[src/rtl/sigma_delta_decimator_pkg.sv]
// Shared helpers for the sigma-delta decimator: CIC width/shift arithmetic
// and signed saturation.
package sd_pkg;

  function automatic int cic_width(input int order, input int dec_log2);
    return order * dec_log2 + 2;
  endfunction

  function automatic int cic_shift(input int bw, input int order, input int dec_log2);
    return bw - 1 - order * dec_log2;
  endfunction

  function automatic logic signed [63:0] sat_signed(input logic signed [63:0] v, input int bw);
    logic signed [63:0] hi;
    logic signed [63:0] lo;
    hi = (64'sd1 <<< (bw - 1)) - 64'sd1;
    lo = -(64'sd1 <<< (bw - 1));
    if (v > hi) return hi;
    else if (v < lo) return lo;
    else return v;
  endfunction

endpackage

[src/rtl/sigma_delta_decimator_if.sv]
// PCM output handshake of the decimator: sample, valid/ready and sticky overrun.
interface sigma_delta_decimator_if #(parameter int BW = 16) ();
  logic [BW-1:0] sample_o;
  logic          valid_o;
  logic          ready_i;
  logic          overrun_o;

  modport master (output sample_o, output valid_o, output overrun_o, input ready_i);
  modport slave  (input sample_o, input valid_o, input overrun_o, output ready_i);
endinterface

[src/rtl/sigma_delta_decimator_comb.sv]
// One CIC differentiator: dout = din - din(previous strobe), delay loads on strobe.
module cic_comb_stage #(
  parameter int W = 17
) (
  input  logic         clk_i,
  input  logic         rst_i,
  input  logic         strobe_i,
  input  logic [W-1:0] din_i,
  output logic [W-1:0] dout_o
);

  logic [W-1:0] dly_q;
  logic [W-1:0] dly_d;

  always_comb begin
    dly_d = dly_q;
    if (strobe_i) dly_d = din_i;
  end

  always_ff @(posedge clk_i) begin
    if (rst_i) dly_q <= '0;
    else       dly_q <= dly_d;
  end

  assign dout_o = din_i - dly_q;

endmodule

[src/rtl/sigma_delta_decimator.sv]
// 1-bit bitstream to signed PCM via a sinc^3 CIC decimator, with a
// valid/ready output register and sticky overrun flag.
module sigma_delta_decimator
  import sd_pkg::*;
#(
  parameter int BW       = 16,
  parameter int DEC_LOG2 = 5,
  parameter int ORDER    = 3,
  parameter bit INVERT   = 1'b0
) (
  input  logic clk_i,
  input  logic rst_i,
  input  logic en_i,
  input  logic bit_i,
  sigma_delta_decimator_if.master pcm
);

  localparam int W  = cic_width(ORDER, DEC_LOG2);
  localparam int S  = cic_shift(BW, ORDER, DEC_LOG2);
  localparam int SW = $clog2(ORDER + 1);
  localparam logic [SW-1:0] SETTLE_DONE = SW'(ORDER);

  logic [W-1:0]        i1_q, i1_d, i2_q, i2_d, i3_q, i3_d;
  logic [DEC_LOG2-1:0] cnt_q, cnt_d;
  logic [SW-1:0]       settle_q, settle_d;
  logic [BW-1:0]       sample_q, sample_d;
  logic                valid_q, valid_d;
  logic                overrun_q, overrun_d;

  logic [W-1:0]        x;
  logic                strobe;
  logic                load;
  logic [W-1:0]        comb [0:ORDER-1];
  logic signed [63:0]  c3_ext;
  logic signed [63:0]  y_wide;
  logic [BW-1:0]       y_sat;

  assign x = (bit_i ^ INVERT) ? W'(1) : '1;

  for (genvar g = 0; g < ORDER; g++) begin : g_comb
    if (g == 0) begin : g_first
      cic_comb_stage #(.W(W)) u_comb (
        .clk_i   (clk_i),
        .rst_i   (rst_i),
        .strobe_i(strobe),
        .din_i   (i3_q),
        .dout_o  (comb[g])
      );
    end else begin : g_next
      cic_comb_stage #(.W(W)) u_comb (
        .clk_i   (clk_i),
        .rst_i   (rst_i),
        .strobe_i(strobe),
        .din_i   (comb[g-1]),
        .dout_o  (comb[g])
      );
    end
  end

  // Wrapped W-bit comb result is a valid signed value; widen before scaling.
  assign c3_ext = {{(64 - W){comb[ORDER-1][W-1]}}, comb[ORDER-1]};

  if (S >= 0) begin : g_shl
    assign y_wide = c3_ext <<< S;
  end else begin : g_shr
    assign y_wide = c3_ext >>> (-S);
  end

  assign y_sat = BW'(sat_signed(y_wide, BW));

  always_comb begin
    i1_d      = i1_q;
    i2_d      = i2_q;
    i3_d      = i3_q;
    cnt_d     = cnt_q;
    settle_d  = settle_q;
    sample_d  = sample_q;
    valid_d   = valid_q;
    overrun_d = overrun_q;

    strobe = en_i && (cnt_q == '1);
    load   = strobe && (settle_q == SETTLE_DONE);

    if (en_i) begin
      i1_d  = i1_q + x;
      i2_d  = i2_q + i1_q;
      i3_d  = i3_q + i2_q;
      cnt_d = cnt_q + 1'b1;
    end

    if (strobe && (settle_q != SETTLE_DONE)) settle_d = settle_q + 1'b1;

    if (load) begin
      sample_d = y_sat;
      valid_d  = 1'b1;
      if (valid_q && !pcm.ready_i) overrun_d = 1'b1;
    end else if (valid_q && pcm.ready_i) begin
      valid_d = 1'b0;
    end
  end

  always_ff @(posedge clk_i) begin
    if (rst_i) begin
      i1_q      <= '0;
      i2_q      <= '0;
      i3_q      <= '0;
      cnt_q     <= '0;
      settle_q  <= '0;
      sample_q  <= '0;
      valid_q   <= 1'b0;
      overrun_q <= 1'b0;
    end else begin
      i1_q      <= i1_d;
      i2_q      <= i2_d;
      i3_q      <= i3_d;
      cnt_q     <= cnt_d;
      settle_q  <= settle_d;
      sample_q  <= sample_d;
      valid_q   <= valid_d;
      overrun_q <= overrun_d;
    end
  end

  assign pcm.sample_o  = sample_q;
  assign pcm.valid_o   = valid_q;
  assign pcm.overrun_o = overrun_q;

endmodule

[src/flat_wrapper.sv]
// flat-port wrapper written by rule: the top's interface ports become plain ports
module sigma_delta_decimator_flat import sd_pkg::*;
#(
  parameter int BW       = 16,
  parameter int DEC_LOG2 = 5,
  parameter int ORDER    = 3,
  parameter bit INVERT   = 1'b0
)
  (clk_i, rst_i, en_i, bit_i, pcm_sample_o, pcm_valid_o, pcm_overrun_o, pcm_ready_i);
  sigma_delta_decimator_if #(.BW(BW)) pcm_i ();
  input  logic clk_i;
  input  logic rst_i;
  input  logic en_i;
  input  logic bit_i;
  output wire logic [$bits(pcm_i.sample_o)-1:0] pcm_sample_o;
  output wire logic [$bits(pcm_i.valid_o)-1:0] pcm_valid_o;
  output wire logic [$bits(pcm_i.overrun_o)-1:0] pcm_overrun_o;
  input wire logic [$bits(pcm_i.ready_i)-1:0] pcm_ready_i;
  assign pcm_sample_o = pcm_i.sample_o;
  assign pcm_valid_o = pcm_i.valid_o;
  assign pcm_overrun_o = pcm_i.overrun_o;
  assign pcm_i.ready_i = pcm_ready_i;
  sigma_delta_decimator #(.BW(BW), .DEC_LOG2(DEC_LOG2), .ORDER(ORDER), .INVERT(INVERT)) u_core (.clk_i(clk_i), .rst_i(rst_i), .en_i(en_i), .bit_i(bit_i), .pcm(pcm_i));
endmodule
[config.mk]
export PLATFORM = asap7
export DESIGN_NAME = sigma_delta_decimator_flat
export DESIGN_NICKNAME = d
export VERILOG_FILES = /design/src/rtl/sigma_delta_decimator_pkg.sv /design/src/rtl/sigma_delta_decimator_if.sv /design/src/rtl/sigma_delta_decimator_comb.sv /design/src/rtl/sigma_delta_decimator.sv /design/src/flat_wrapper.sv
export SDC_FILE = /design/constraint.sdc
export NUM_CORES = 1
export LEC_CHECK = 0
export ABC_AREA = 1
export BUFFER_PORTS_ARGS = -buffer_cell BUFx2_ASAP7_75t_R
export CAP_MARGIN = 15
export CORE_ASPECT_RATIO = 1.5
export CORE_MARGIN = 2
export CORE_UTILIZATION = 55
export CORNER = TC
export DETAILED_ROUTE_END_ITERATION = 16
export GPL_ROUTABILITY_DRIVEN = 0
export PLACE_DENSITY = 0.76
export SLEW_MARGIN = 5
export SYNTH_ARGS = -nofsm -noshare
export SYNTH_HDL_FRONTEND = slang
export SYNTH_SLANG_ARGS = --single-unit
[constraint.sdc]
# times in ps, capacitances in fF
create_clock -name clk_i -period 696 [get_ports clk_i]
set_clock_uncertainty 20 [all_clocks]
set_input_delay 69.6 -clock clk_i [delete_from_list [all_inputs] [get_ports clk_i]]
set_output_delay 69.6 -clock clk_i [all_outputs]
set_load 2 [all_outputs]
==> run metrics, run 1 <==
Tcrit/Tclk final 0.997; wire length per cell around 1.6 um; post-DP HPWL 2020 um; Register-to-Register Path Depth 27; Most common cell on crit path AOI21x1; vias in the first global route 10300; syn nets 1359; Async SR Flop Fraction 0; CTS buffer count 17; worst reg2reg setup slack between 2 and 2.5 ps; starting density of the core 0.560; CP startpoint kind flip-flop; Slew HR 0.356; max-cap violations 0; RR Endpoint u_core.pcm.sample_o[1]; Die Wd 17.8 um; CTS root buffer BUFx4; vias per cell between 6 and 7; DIE HEIGHT 24.8 um; Fillers 1528; Finished Core Util 0.611; RSZ-0062 raised after global routing true; vias 10400; Mean Syn Cell Area 0.118 sq um; Std-Cell Rows 76; layout cell share with drive strength beyond 1 0.288; Peak Freq about 1.4 GHz; total iterations of the first detailed-routing run 4; Primary FF master, synth DFFHQNx1; Worst Path Arrival 741 ps; Die Footprint 442 sq um; Slew @ Worst Pin 206 ps; Final #Nets 1421; CTS sink cnt 127; TritonCTS clock tree done; final slew viol count 0; largest net degree at the start of global routing 49; Unique masters post-synth 35; Total GRT Usage 0.0721; Peak VDD IR 1.79 mV; remaining global-route overflow 0; Pwr per Cell Area about 6000 nW/um^2; Hold Crit Class in -> reg; slowest stage cell, crit path DFFHQNx1; antenna cell count 0; Yosys reg bits 127; beginning of the critical path u_core.g_comb[0].g_first.u_comb.dly_q[0]; Worst setup EP type flip-flop; crit-path max cell delay 58 ps; Hold Violations, Final 0; I/O Pins 23; CP Capture Point u_core.pcm.sample_o[1]; leakage approximately 150 nW; core area 283 sq um; yosys warns 1; Area growth, synth to finish 9.23%; Clock Path Buffers 2; hold slack 10.9 ps; Synth Instances 1337; clk slew on worst S/H paths 15 ps; crit path time final 694 ps; final wirelength 2520 um; post-synth design cell area 158 sq um; first-pass GRT wire length around 4300 um; Worst R2R Start u_core.g_comb[0].g_first.u_comb.dly_q[0]; Clock Latency Late Sink 87 ps; HP Start pcm_ready_i; DRC viols 0; H-tree Lvls 4; setup violators final 0; Initial DRC Count 157; Critical Path Fanout Max 8; status complete, no violations; Seq/Total Area, Yosys 0.234; # port buffers 22; Routed Antenna Nets 0; WS Path Type reg -> reg; Worst Path Required 743 ps
==> how the worst min path moves through the flow <==
stage,to,slack [ps],cells after the start
after detailed placement,u_core.i1_q[16],40,1
after floorplan,u_core.i1_q[16],38,1
after CTS,u_core.pcm.valid_o,5,4
after global placement,u_core.i1_q[16],40,1
final,u_core.pcm.valid_o,11,4
after global routing,u_core.pcm.valid_o,4,4
==> registers in the layout, indices dropped and copies added, names as in the netlist <==
name,cells
u_core.cnt_q,5
u_core.g_comb.g_first.u_comb.dly_q,17
u_core.g_comb.g_next.u_comb.dly_q,34
u_core.i1_q,17
u_core.i2_q,17
u_core.i3_q,17
u_core.pcm.overrun_o,1
u_core.pcm.sample_o,16
u_core.pcm.valid_o,1
u_core.settle_q,2
==> layout by cell type (no fill, tap or decap), types with 2 or more instances in the layout <==
| cell type | Yosys | final |
|---|---|---|
| NOR3x1 | 3 | 3 |
| NOR2x1 | 128 | 128 |
| INVx2 | 10 | 13 |
| AND2x2 | 16 | 16 |
| INVx3 | 2 | 6 |
| BUFx4f | 1 | 3 |
| XOR2x1 | 1 | 2 |
| OAI21x1 | 94 | 94 |
| AO221x1 | 6 | 6 |
| NAND3x1 | 25 | 25 |
| OR3x1 | 4 | 4 |
| AOI22x1 | 4 | 4 |
| OA22x2 | 4 | 4 |
| BUFx6f | 2 | 2 |
| AO32x1 | 11 | 11 |
| INVx1 | 207 | 204 |
| NOR2x2 | 7 | 7 |
| OA21x2 | 102 | 103 |
| BUFx10 | 0 | 17 |
| AND3x1 | 12 | 12 |
| XNOR2x2 | 34 | 34 |
| MAJx2 | 6 | 6 |
| DFFHQNx1 | 127 | 127 |
| BUFx3 | 9 | 63 |
| AO22x1 | 42 | 42 |
| AOI211x1 | 7 | 7 |
| XOR2x2 | 83 | 83 |
| AOI21x1 | 105 | 105 |
| FAx1 | 17 | 17 |
| INVx5 | 0 | 3 |
| NAND2x1 | 133 | 132 |
| AO21x1 | 80 | 80 |
| BUFx2 | 36 | 23 |
| OA211x2 | 5 | 5 |
| OR4x1 | 2 | 2 |
| BUFx24 | 0 | 3 |
| NAND2x2 | 11 | 12 |
==> worst max-delay path, delay by kind of cell (launching register included) <==
kind | cells | cell delay [ps]
AO/OA/AOI/OAI | 8 | 135
buffers and inverters | 6 | 128
AND/OR/NAND/NOR | 8 | 124
adder cells (fa/ha/maj) | 3 | 122
XOR/XNOR | 2 | 80
flip-flops | 1 | 58
==> Yosys cell counts, types with 3 or more instances <==
cell type | number | area [sq um]
AO32x1 | 11 | 1.28
INVx1 | 207 | 9.05
AOI211x1 | 7 | 1.22
AO22x1 | 42 | 5.51
NAND2x2 | 11 | 1.60
NOR3x1 | 3 | 0.481
OR3x1 | 4 | 0.350
NAND3x1 | 25 | 4.01
AND2x2 | 16 | 1.40
BUFx2 | 36 | 2.62
AO21x1 | 80 | 7.00
FAx1 | 17 | 3.47
BUFx3 | 9 | 0.787
OAI21x1 | 94 | 11.0
AO221x1 | 6 | 0.875
XNOR2x2 | 34 | 5.45
OA211x2 | 5 | 0.583
AND3x1 | 12 | 1.05
OA22x2 | 4 | 0.583
AOI22x1 | 4 | 0.583
NAND2x1 | 133 | 11.6
XOR2x2 | 83 | 13.3
NOR2x1 | 128 | 11.2
MAJx2 | 6 | 0.787
INVx2 | 10 | 0.583
DFFHQNx1 | 127 | 37.0
NOR2x2 | 7 | 1.02
OA21x2 | 102 | 10.4
AOI21x1 | 105 | 12.2
==> timing repair <==
item	CTS	global route
cloned	3	0
endpoints found under the hold margin	1	0
pin swaps	16	6
endpoints found under the setup margin	16	16
setup buffers	5	0
gates resized for setup	4	0
hold buffers	1	0
==> cell type report <==
type / instances / area [sq um] / area share
multi-input combinational: 946 / 108 / 0.625
sequential: 127 / 37.0 / 0.214
inverter: 219 / 9.83 / 0.0569
timing repair buffer: 88 / 7.48 / 0.0433
clock buffer: 24 / 5.23 / 0.0303
tap: 152 / 4.43 / 0.0257
clock inverter: 8 / 0.714 / 0.00414
==> layer usage <==
metal / vias to the layer above / wire [um] / track usage
M1: 4454 / - / -
M2: 5709 / 817 / 0.122
M3: 176 / 1580 / 0.188
M4: 22 / 81 / 0.0148
M5: 0 / 35 / 0.0167
M6: 0 / 0 / 0
M7: - / 0 / 0
==> where the power goes <==
group          switching, mW  internal [mW]
clock network         0.0975          0.163
registers             0.0162          0.231
logic                  0.292          0.240
total                  0.406          0.633
==> through the flow <==
step	cell area, sq um	setup TNS (ps)	worst slack, ps	power (mW)	cells
2_1_floorplan	158	-634	-44.8	0.704	1337
3_3_place_gp	166	-194	-14.4	0.766	1523
3_5_place_dp	166	-377	-26.3	0.773	1523
4_1_cts	173	0	1.02	1.05	1564
5_1_grt	173	-282	-28.6	1.08	1564
6_report	173	0	2.14	1.04	1564
==> cells by family (layout without fill, tap and decap cells) <==
group,Yosys count,in the layout,synth area share
AOI/OAI and AO/OA,460,461,0.324
DFF,127,127,0.234
buffers and inverters,267,339,0.0860
and+or+nand+nor,342,342,0.209
xor gates and xnor gates,118,120,0.120
adders and majority gates,23,23,0.0269
Note: power is estimated with default switching activity, not from simulation.
==> inputs of run 2 (changes only) <==
--- a/config.mk
+++ b/config.mk
@@ -12,9 +12,10 @@
 export CORE_MARGIN = 2
 export CORE_UTILIZATION = 55
 export CORNER = TC
+export CTS_CLUSTER_SIZE = 20
 export DETAILED_ROUTE_END_ITERATION = 16
 export GPL_ROUTABILITY_DRIVEN = 0
-export PLACE_DENSITY = 0.76
+export PLACE_DENSITY = 0.74
 export SLEW_MARGIN = 5
 export SYNTH_ARGS = -nofsm -noshare
 export SYNTH_HDL_FRONTEND = slang
==> constraint.sdc (replaced) <==
# times in ps, capacitances in fF
create_clock -name clk_i -period 770 [get_ports clk_i]
set_clock_uncertainty 20 [all_clocks]
set_input_delay 77 -clock clk_i [delete_from_list [all_inputs] [get_ports clk_i]]
set_output_delay 77 -clock clk_i [all_outputs]
set_load 2 [all_outputs]
==> run metrics, run 2 (same netlist as run 1, synthesis figures left out) <==
wire length per cell 1.65 um; Slew @ Worst Pin between 200 and 250 ps; worst reg2reg setup slack 36 ps; Hold Crit Class in -> reg; Clock Latency Late Sink 87 ps; Routed Antenna Nets 0; Slew HR 0.338; area occupied by multi-input gates around 110 sq um; Die Wd roughly 18 um; Worst Path Arrival 780 ps; CTS root buffer BUFx4; vias 10100; slowest stage cell, crit path FAx1; fin worst setup slack approximately 36 ps; layout cell share with drive strength beyond 1 0.265; wl on M2 834 um; total iterations of the first detailed-routing run 3; Std-Cell Rows 76; top sig layer M5; fin cells 1523; Worst setup EP type flip-flop; Final #Nets 1380; status complete, no violations; largest net degree at the start of global routing 53; hold slack 11.2 ps; final wirelength 2510 um; Fillers between 1500 and 2000; CTS buffer count 17; Critical Path Fanout Max 8; CP startpoint kind flip-flop; starting density of the core 0.560; Most common cell on crit path NAND2x1; vias in the first global route 10100; # port buffers 22; Die Footprint 442 sq um; Area growth, synth to finish 7.12%; final slew viol count 0; setup violators final 0; Initial DRC Count ~190; Tcrit/Tclk final 0.953; crit path time final 734 ps; WL M3 1550 um; Worst Path Required ~800 ps; core area 283 sq um; crit-path max cell delay 57 ps; CTS sink cnt 127; Final Power just over 900 uW; H-tree Lvls 4; M4 WL 88 um; Peak VDD IR 1.82 mV; vias per cell 6.66; DRC viols 0; remaining global-route overflow 0; clk slew on worst S/H paths 16 ps; Peak Freq about 1.4 GHz; post-DP HPWL 1960 um; first-pass GRT wire length 4300 um; antenna cell count 0; Biggest register u_core.g_comb.g_next.u_comb.dly_q; Clock Path Buffers 2; commonest non-fill, non-tap cells in the layout INVx1 (205), NAND2x1 (133), NOR2x1 (128), DFFHQNx1 (127), AOI21x1 (105); TritonCTS clock tree done; pre-CTS setup slack approximately 5.4 ps; DIE HEIGHT 24.8 um; Hold Violations, Final 0; placed cell count about 1500; sequential cell area 37.0 sq um; Total GRT Usage 0.0712; Placement Cell Area 161 sq um; Pwr per Cell Area 5470 nW/um^2; Final Cell Area 169 sq um; WS Path Type reg -> reg; leakage 141 nW; I/O Pins 23; max FFs per register 34; max-cap violations 0; commonest non-fill, non-tap cell in the layout INVx1
[run 2: per-layer routing]
| metal | up-vias | global-route usage |
|---|---|---|
| M1 | 4374 | - |
| M2 | 5592 | 0.126 |
| M3 | 161 | 0.181 |
| M4 | 21 | 0.0147 |
| M5 | 0 | 0.0165 |
| M6 | 0 | 0 |
| M7 | - | 0 |
[run 2: worst paths after layout]
path,endpoint,start,cells past startpoint
worst max-delay path,u_core.pcm.sample_o[3],u_core.g_comb[0].g_first.u_comb.dly_q[0],28
worst min-delay path,u_core.i2_q[1],en_i,3
worst max register to register,u_core.pcm.sample_o[3],u_core.g_comb[0].g_first.u_comb.dly_q[0],28
worst min register to register,u_core.i1_q[16],u_core.i1_q[16],1
[run 2: through the flow]
| stage | util | setup TNS [ps] |
|---|---|---|
| global placement | 0.571 | 0 |
| detailed placement | 0.571 | 0 |
| finish | 0.599 | 0 |
| global route | 0.599 | -0.822 |
| CTS | 0.595 | 0 |
| floorplan | - | 0 |
[run 2: layout make-up]
class / instances / share of cell area
Multi-Input combinational cell: 945 / 0.636
Sequential cell: 127 / 0.219
Inverter: 219 / 0.0579
Clock buffer: 25 / 0.0331
Tap cell: 152 / 0.0262
Timing Repair Buffer: 48 / 0.0231
Clock inverter: 7 / 0.00482
[run 2: timing repair]
item                                    CTS  global route
hold buffers                              2             0
resized for setup                         0             1
endpoints found under the setup margin    0            16
hold endpoints to repair                  3             0
setup buffers                             0            12
[run 2: worst max-delay path, delay by kind of cell (launching register included)]
kind / cells / cell delay, ps
compound gates: 8 / 145
simple gates: 10 / 182
xor+xnor: 1 / 43
buf+inv: 6 / 133
fa+ha+maj: 3 / 129
flops: 1 / 56
[run 2: power breakdown]
group          internal, mW  switching, mW  total [mW]  leakage (nW)
clock                 0.158         0.0877       0.246          9.25
sequential            0.208         0.0149       0.223          28.2
combinational         0.199          0.258       0.457           104
total                 0.566          0.360       0.926           141
==> inputs of run 3 (changes only) <==
--- a/config.mk
+++ b/config.mk
@@ -16,6 +16,7 @@
 export DETAILED_ROUTE_END_ITERATION = 16
 export GPL_ROUTABILITY_DRIVEN = 0
 export PLACE_DENSITY = 0.74
+export SETUP_SLACK_MARGIN = 10.0
 export SLEW_MARGIN = 5
 export SYNTH_ARGS = -nofsm -noshare
 export SYNTH_HDL_FRONTEND = slang
==> constraint.sdc (replaced) <==
# times in ps, capacitances in fF
create_clock -name clk_i -period 890 [get_ports clk_i]
set_clock_uncertainty 20 [all_clocks]
set_input_delay 89 -clock clk_i [delete_from_list [all_inputs] [get_ports clk_i]]
set_output_delay 89 -clock clk_i [all_outputs]
set_load 2 [all_outputs]
==> run metrics, run 3 (same netlist as run 1, synthesis figures left out) <==
status complete, no violations; CTS root buffer BUFx4; Hold Crit Class in -> reg; max-cap violations 0; WL M3 between 1500 and 2000 um; remaining global-route overflow 0; Slew @ Worst Pin 217 ps; fin cells between 1500 and 2000; vias per cell 6.72; DIE HEIGHT 24.8 um; clk slew on worst S/H paths 15 ps; core area 283 sq um; Worst setup EP type flip-flop; placed cell count about 1500; largest net degree at the start of global routing 52; final wirelength 2510 um; CTS buffer count 17; Std-Cell Rows 76; # port buffers 22; CTS sink cnt 127; Routed Antenna Nets 0; leakage 141 nW; hold slack 12.5 ps; H-tree Lvls 4; Area growth, synth to finish 6.73%; Setup TNS 0 ps; Initial DRC Count 156; I/O Pins 23; vias approximately 10000; first-pass GRT wire length 4280 um; Tcrit/Tclk final 0.935; vias in the first global route just under 10000; Worst Path Arrival 889 ps; CP startpoint kind flip-flop; Clock Path Buffers 2; commonest non-fill, non-tap cells in the layout INVx1 (206), NAND2x1 (133), NOR2x1 (128), DFFHQNx1 (127), AOI21x1 (105); antenna cell count 0; Die Wd around 18 um; post-DP HPWL 1990 um; Biggest register u_core.g_comb.g_next.u_comb.dly_q; Peak VDD IR 1.86 mV; Total GRT Usage 0.0716; Post-CTS Setup Inserts 0; Pwr per Cell Area 4880 nW/um^2; hold buffers post-CTS 0; M4 WL 91 um; total iterations of the first detailed-routing run 4; Slew HR 0.321; Die Footprint ~440 sq um; Clock Latency Late Sink 89 ps; Post-CTS Resized 0; Peak Freq approximately 1.2 GHz; max FFs per register 34; commonest non-fill, non-tap cell in the layout INVx1; wire length per cell ~1.7 um; final slew viol count 0; WS Path Type reg -> reg; Worst Path Required 947 ps; Hold Violations, Final 0; RSZ-0062 raised after global routing false; Critical Path Fanout Max 18; top sig layer M5; TritonCTS clock tree done; setup violators final 0; DRC viols 0; wl on M2 roughly 830 um; crit path time final 832 ps; Final #Nets 1360; layout cell share with drive strength beyond 1 0.255; starting density of the core 0.560
## run 3: critical path, stage by stage, from the launching register on
cell      delay, ps
DFFHQNx1         80
NAND2x1          40
INVx1            24
FAx1             64
INVx1            25
FAx1             28
FAx1             61
FAx1             52
INVx1            21
MAJx2            27
OAI21x1          20
INVx1            20
OAI21x1          19
NAND2x1          25
NAND2x1          18
NAND2x2          18
NAND2x2          12
AOI21x1          19
INVx2            16
NAND2x2          20
NOR2x1           20
NAND2x1          18
AOI21x1          12
XOR2x2           60
OA21x2           59
AOI21x1          16
## run 3: final cells by class
type	instances	area (sq um)
timing repair buffer	30	2.30
clock inverter	2	0.233
clock buffer	30	7.48
fill	1528	114
inverter	219	9.80
multi-input combinational	943	107
tap	152	4.43
sequential	127	37.0
## run 3: report_power, final
part | switching, mW | internal, mW | total (mW)
combinational | 0.216 | 0.157 | 0.373
clock | 0.0761 | 0.181 | 0.257
sequential | 0.0133 | 0.180 | 0.194
## run 3: path summary, 6_finish.rpt
path / startpoint / end / depth (start not counted) / slack (ps)
worst max-delay path: u_core.i3_q[0] / u_core.pcm.sample_o[14] / 25 / 58
worst min-delay path: pcm_ready_i / u_core.pcm.valid_o / 3 / 12
worst max register to register: u_core.i3_q[0] / u_core.pcm.sample_o[14] / 25 / 58
worst min register to register: u_core.i1_q[16] / u_core.i1_q[16] / 1 / 40
## run 3: layer usage
| metal | global-route usage | vias up |
|---|---|---|
| M1 | - | 4333 |
| M5 | 0.0185 | 0 |
| M3 | 0.181 | 199 |
| M7 | 0 | - |
| M2 | 0.126 | 5546 |
| M4 | 0.0145 | 28 |
| M6 | 0 | 0 |
## run 3: metrics by stage
| stage | utilization | worst slack, ps | cell area, sq um | total power, mW |
|---|---|---|---|---|
| CTS | 0.596 | 50.4 | 169 | 0.829 |
| detailed placement | 0.569 | 55.9 | 161 | 0.574 |
| global placement | 0.569 | 69.6 | 161 | 0.569 |
| floorplan | - | 134 | 158 | 0.550 |
| global route | 0.597 | 12.8 | 169 | 0.852 |
| finish | 0.597 | 58.2 | 169 | 0.824 |
